**src/rtl/checker_delay_pipe.sv**
```systemverilog
// Fixed-depth shift register carrying (valid, pattern index, golden value) so each
// compare lines up with the CPU read latency.
module checker_delay_pipe #(
    parameter int DEPTH  = 1,
    parameter int IDX_W  = 6,
    parameter int DATA_W = 8
) (
    input  logic              clk_i,
    input  logic              reset,
    input  logic              valid_i,
    input  logic [IDX_W-1:0]  idx_i,
    input  logic [DATA_W-1:0] gld_i,
    output logic              valid_o,
    output logic [IDX_W-1:0]  idx_o,
    output logic [DATA_W-1:0] gld_o
);

    localparam int STAGE_W = 1 + IDX_W + DATA_W;

    logic [DEPTH*STAGE_W-1:0] pipe_q;

    // New stage enters at the bottom; the oldest stage falls off the top.
    always_ff @(posedge clk_i or negedge reset) begin
        if (!reset) begin
            pipe_q <= '0;
        end else begin
            pipe_q <= (DEPTH*STAGE_W)'({pipe_q, valid_i, idx_i, gld_i});
        end
    end

    assign {valid_o, idx_o, gld_o} = pipe_q[DEPTH*STAGE_W-1 -: STAGE_W];

endmodule

```
**config.mk**
```make
export PLATFORM = ihp-sg13g2
export DESIGN_NAME = checker_delay_pipe
export DESIGN_NICKNAME = d
export VERILOG_FILES = /design/src/rtl/checker_delay_pipe.sv
export SDC_FILE = /design/constraint.sdc
export NUM_CORES = 1
export LEC_CHECK = 0
export ABC_AREA = 1
export BUFFER_PORTS_ARGS = -buffer_cell sg13g2_buf_2
export CAP_MARGIN = 20
export CORE_AREA = 22 22 85 88
export CTS_CLUSTER_SIZE = 4
export DETAILED_ROUTE_END_ITERATION = 16
export DIE_AREA = 0 0 107 110
export PLACE_DENSITY_LB_ADDON = 0.12
export SYNTH_ARGS = -nofsm -noshare
export SYNTH_HDL_FRONTEND = slang
export SYNTH_SLANG_ARGS = --single-unit
```
**constraint.sdc**
```tcl
create_clock -name clk_i -period 0.8 [get_ports clk_i]
set_input_delay 0.04 -clock clk_i [delete_from_list [all_inputs] [get_ports clk_i]]
set_output_delay 0.04 -clock clk_i [all_outputs]
set_load 0.05 [all_outputs]
```
==> flow_summary.json <==
{
  "ys_warn_count": 1,
  "synthMuxAreaShare_pct": 0,
  "status": "complete, no violations",
  "h-tree-depth": 2,
  "path_class": "reg2out",
  "start_util_pct": 18.2,
  "multiInputGateArea_um2": 0,
  "postRouteAntennaNets": 0,
  "vias": 288,
  "worst-endpoint-arrival_ns": 0.50,
  "routed_via_density": 4.24,
  "clk_pin_slew_ns": 0.05,
  "syn_avg_cell_area_um2": 49.0,
  "largest_register_ffs": 15,
  "ys_ff_latch": 15,
  "largest_register": "pipe_q",
  "drt_iter0_markers": 3,
  "antennaDiodeCount": 0,
  "final_max_slew_viol_count": 0,
  "multi_input_cells": 0,
  "post_drt_wl_per_cell_um": 28.0,
  "synth_top_area_share_pct": 100,
  "synth_area_um2": 735,
  "ioPinCount": 32,
  "slew_headroom_pct": 95.2,
  "fin_area_mm2": 0.00132,
  "synth_compound_area_share_pct": 0,
  "antenna_found_initial": 0,
  "peakVddDrop_uv": 3100,
  "cts_inserted_buffers": 5,
  "synth_fp_nets": 32,
  "synth_xor_xnor_area_share_pct": 0,
  "end_kind": "output pin",
  "nFillCells": 271,
  "grt_max_degree": 9,
  "holdBufCountCts": 15,
  "leakage_nw": 179,
  "ys_top_cells_by_area": "dfrbpq_1",
  "drv_fanout": 0,
  "synthDistinctLibCells": 1,
  "drt_drc_violations_left": 0,
  "dpl_cell_area_mm2": 0.00103,
  "dr.pass1.iters": 2,
  "cp_max_fo": 1,
  "worst-path-buf-inv": 1,
  "cpPeakStageDelay_ns": 0.18,
  "n_tap_cell": 0,
  "design_power_total_mw": 1.48,
  "crit_family": "flip-flops",
  "power_density_mw_per_mm2": 1120,
  "startpoint_type": "flop",
  "clockRootBuffer": "buf_2",
  "fp.dieArea_mm2": 0.0118,
  "reg_top3": "pipe_q: 15 flops",
  "tightest_slew_ns": 0.119,
  "setup_violations": 0,
  "synth_top_cell_by_area": "dfrbpq_1",
  "drive_gt1_share_pct": 54.4,
  "finalCritPeriodShare_pct": 67.6,
  "cts.sinks": 15,
  "rsz0062_at_grt": "false",
  "register_area_um2": 735,
  "tns_ns": 0,
  "synth-simple-area-share_pct": 0,
  "die_y_um": 110,
  "syn_inst": 15,
  "fin_crit_ns": 0.540,
  "final_nets": 86,
  "grt_pass1_wl_um": 2730,
  "cts_setup_buffers": 0,
  "synth_most_common_cell": "dfrbpq_1",
  "netlist_top_cells_count": "dfrbpq_1",
  "critical_path_required_ns": 0.76,
  "cts_tree": "done",
  "gp_congestion": 0.475,
  "ys_seq_area_share_pct": 100,
  "syn_to_final_growth_pct": 79.8,
  "cts_resized": 0,
  "core_area_mm2": 0.00404,
  "hp-class": "in2async",
  "gr-usage-all-layers_pct": 2.55,
  "dp_hpwl_um": 1410,
  "slowest_stage": "dfrbpq_1",
  "cts_buffer_depth": 2,
  "yosys_most_used_dff": "dfrbpq_1",
  "die_w_um": 107,
  "gr-total-overflow": 0,
  "numPortBuffers": 31,
  "grt_pass1_vias": 363,
  "path_cells": "buf_2",
  "max-cap-violations": 0,
  "hold_viol_final": 0,
  "max_clock_freq_ghz": 1.85,
  "routed_wl_um": 1900,
  "rows": 17
}
## routing by layer
layer | wire length (um) | share of wire [%] | track usage, % | vias up
Metal5 | 0 | 0 | 0 | -
Metal4 | 0 | 0 | 0 | 0
Metal3 | 624 | 33 | 3.47 | 0
Metal2 | 1280 | 67 | 7.15 | 123
Metal1 | - | - | - | 165
## power breakdown
group          internal (mW)  total [mW]  switching (mW)
Combinational         0.0796       0.171          0.0914
Clock                  0.127       0.287           0.160
Sequential              1.02        1.03         0.00477
Total                   1.23        1.48           0.256
## layout make-up
class	count	share of cell area, %
clock buffer	5	3.43
clock inverter	1	0.412
sequential	15	55.6
timing repair buffer	47	40.5
## through the flow
stage | hold WS [ns] | cells | utilization (%) | setup slack (ns)
after floorplan | 0.0722 | 15 | - | 0.474
after global placement | 0.132 | 47 | 25.4 | 0.301
after detailed placement | 0.132 | 47 | 25.4 | 0.299
after CTS | 0.0941 | 68 | 32.7 | 0.238
after global routing | 0.0784 | 68 | 32.7 | 0.189
final | 0.103 | 68 | 32.7 | 0.260
## cells in the final DEF (no fill, tap or decap)
master / netlist / routed
dlygate4sd3_1: 0 / 15
inv_1: 0 / 1
buf_2: 0 / 37
dfrbpq_1: 15 / 15
## worst paths after layout
path / startpoint / end / depth (start not counted)
max in group asynchronous: reset / pipe_q[11] / 2
hold / removal: reset / pipe_q[8] / 1
setup / recovery: pipe_q[1] / gld_o[1] / 1
min in group clk_i: gld_i[6] / pipe_q[6] / 2
## logic make-up after synthesis
group and after synthesis:
DFF 15
No activity file was read; power rests on OpenSTA's default activity.
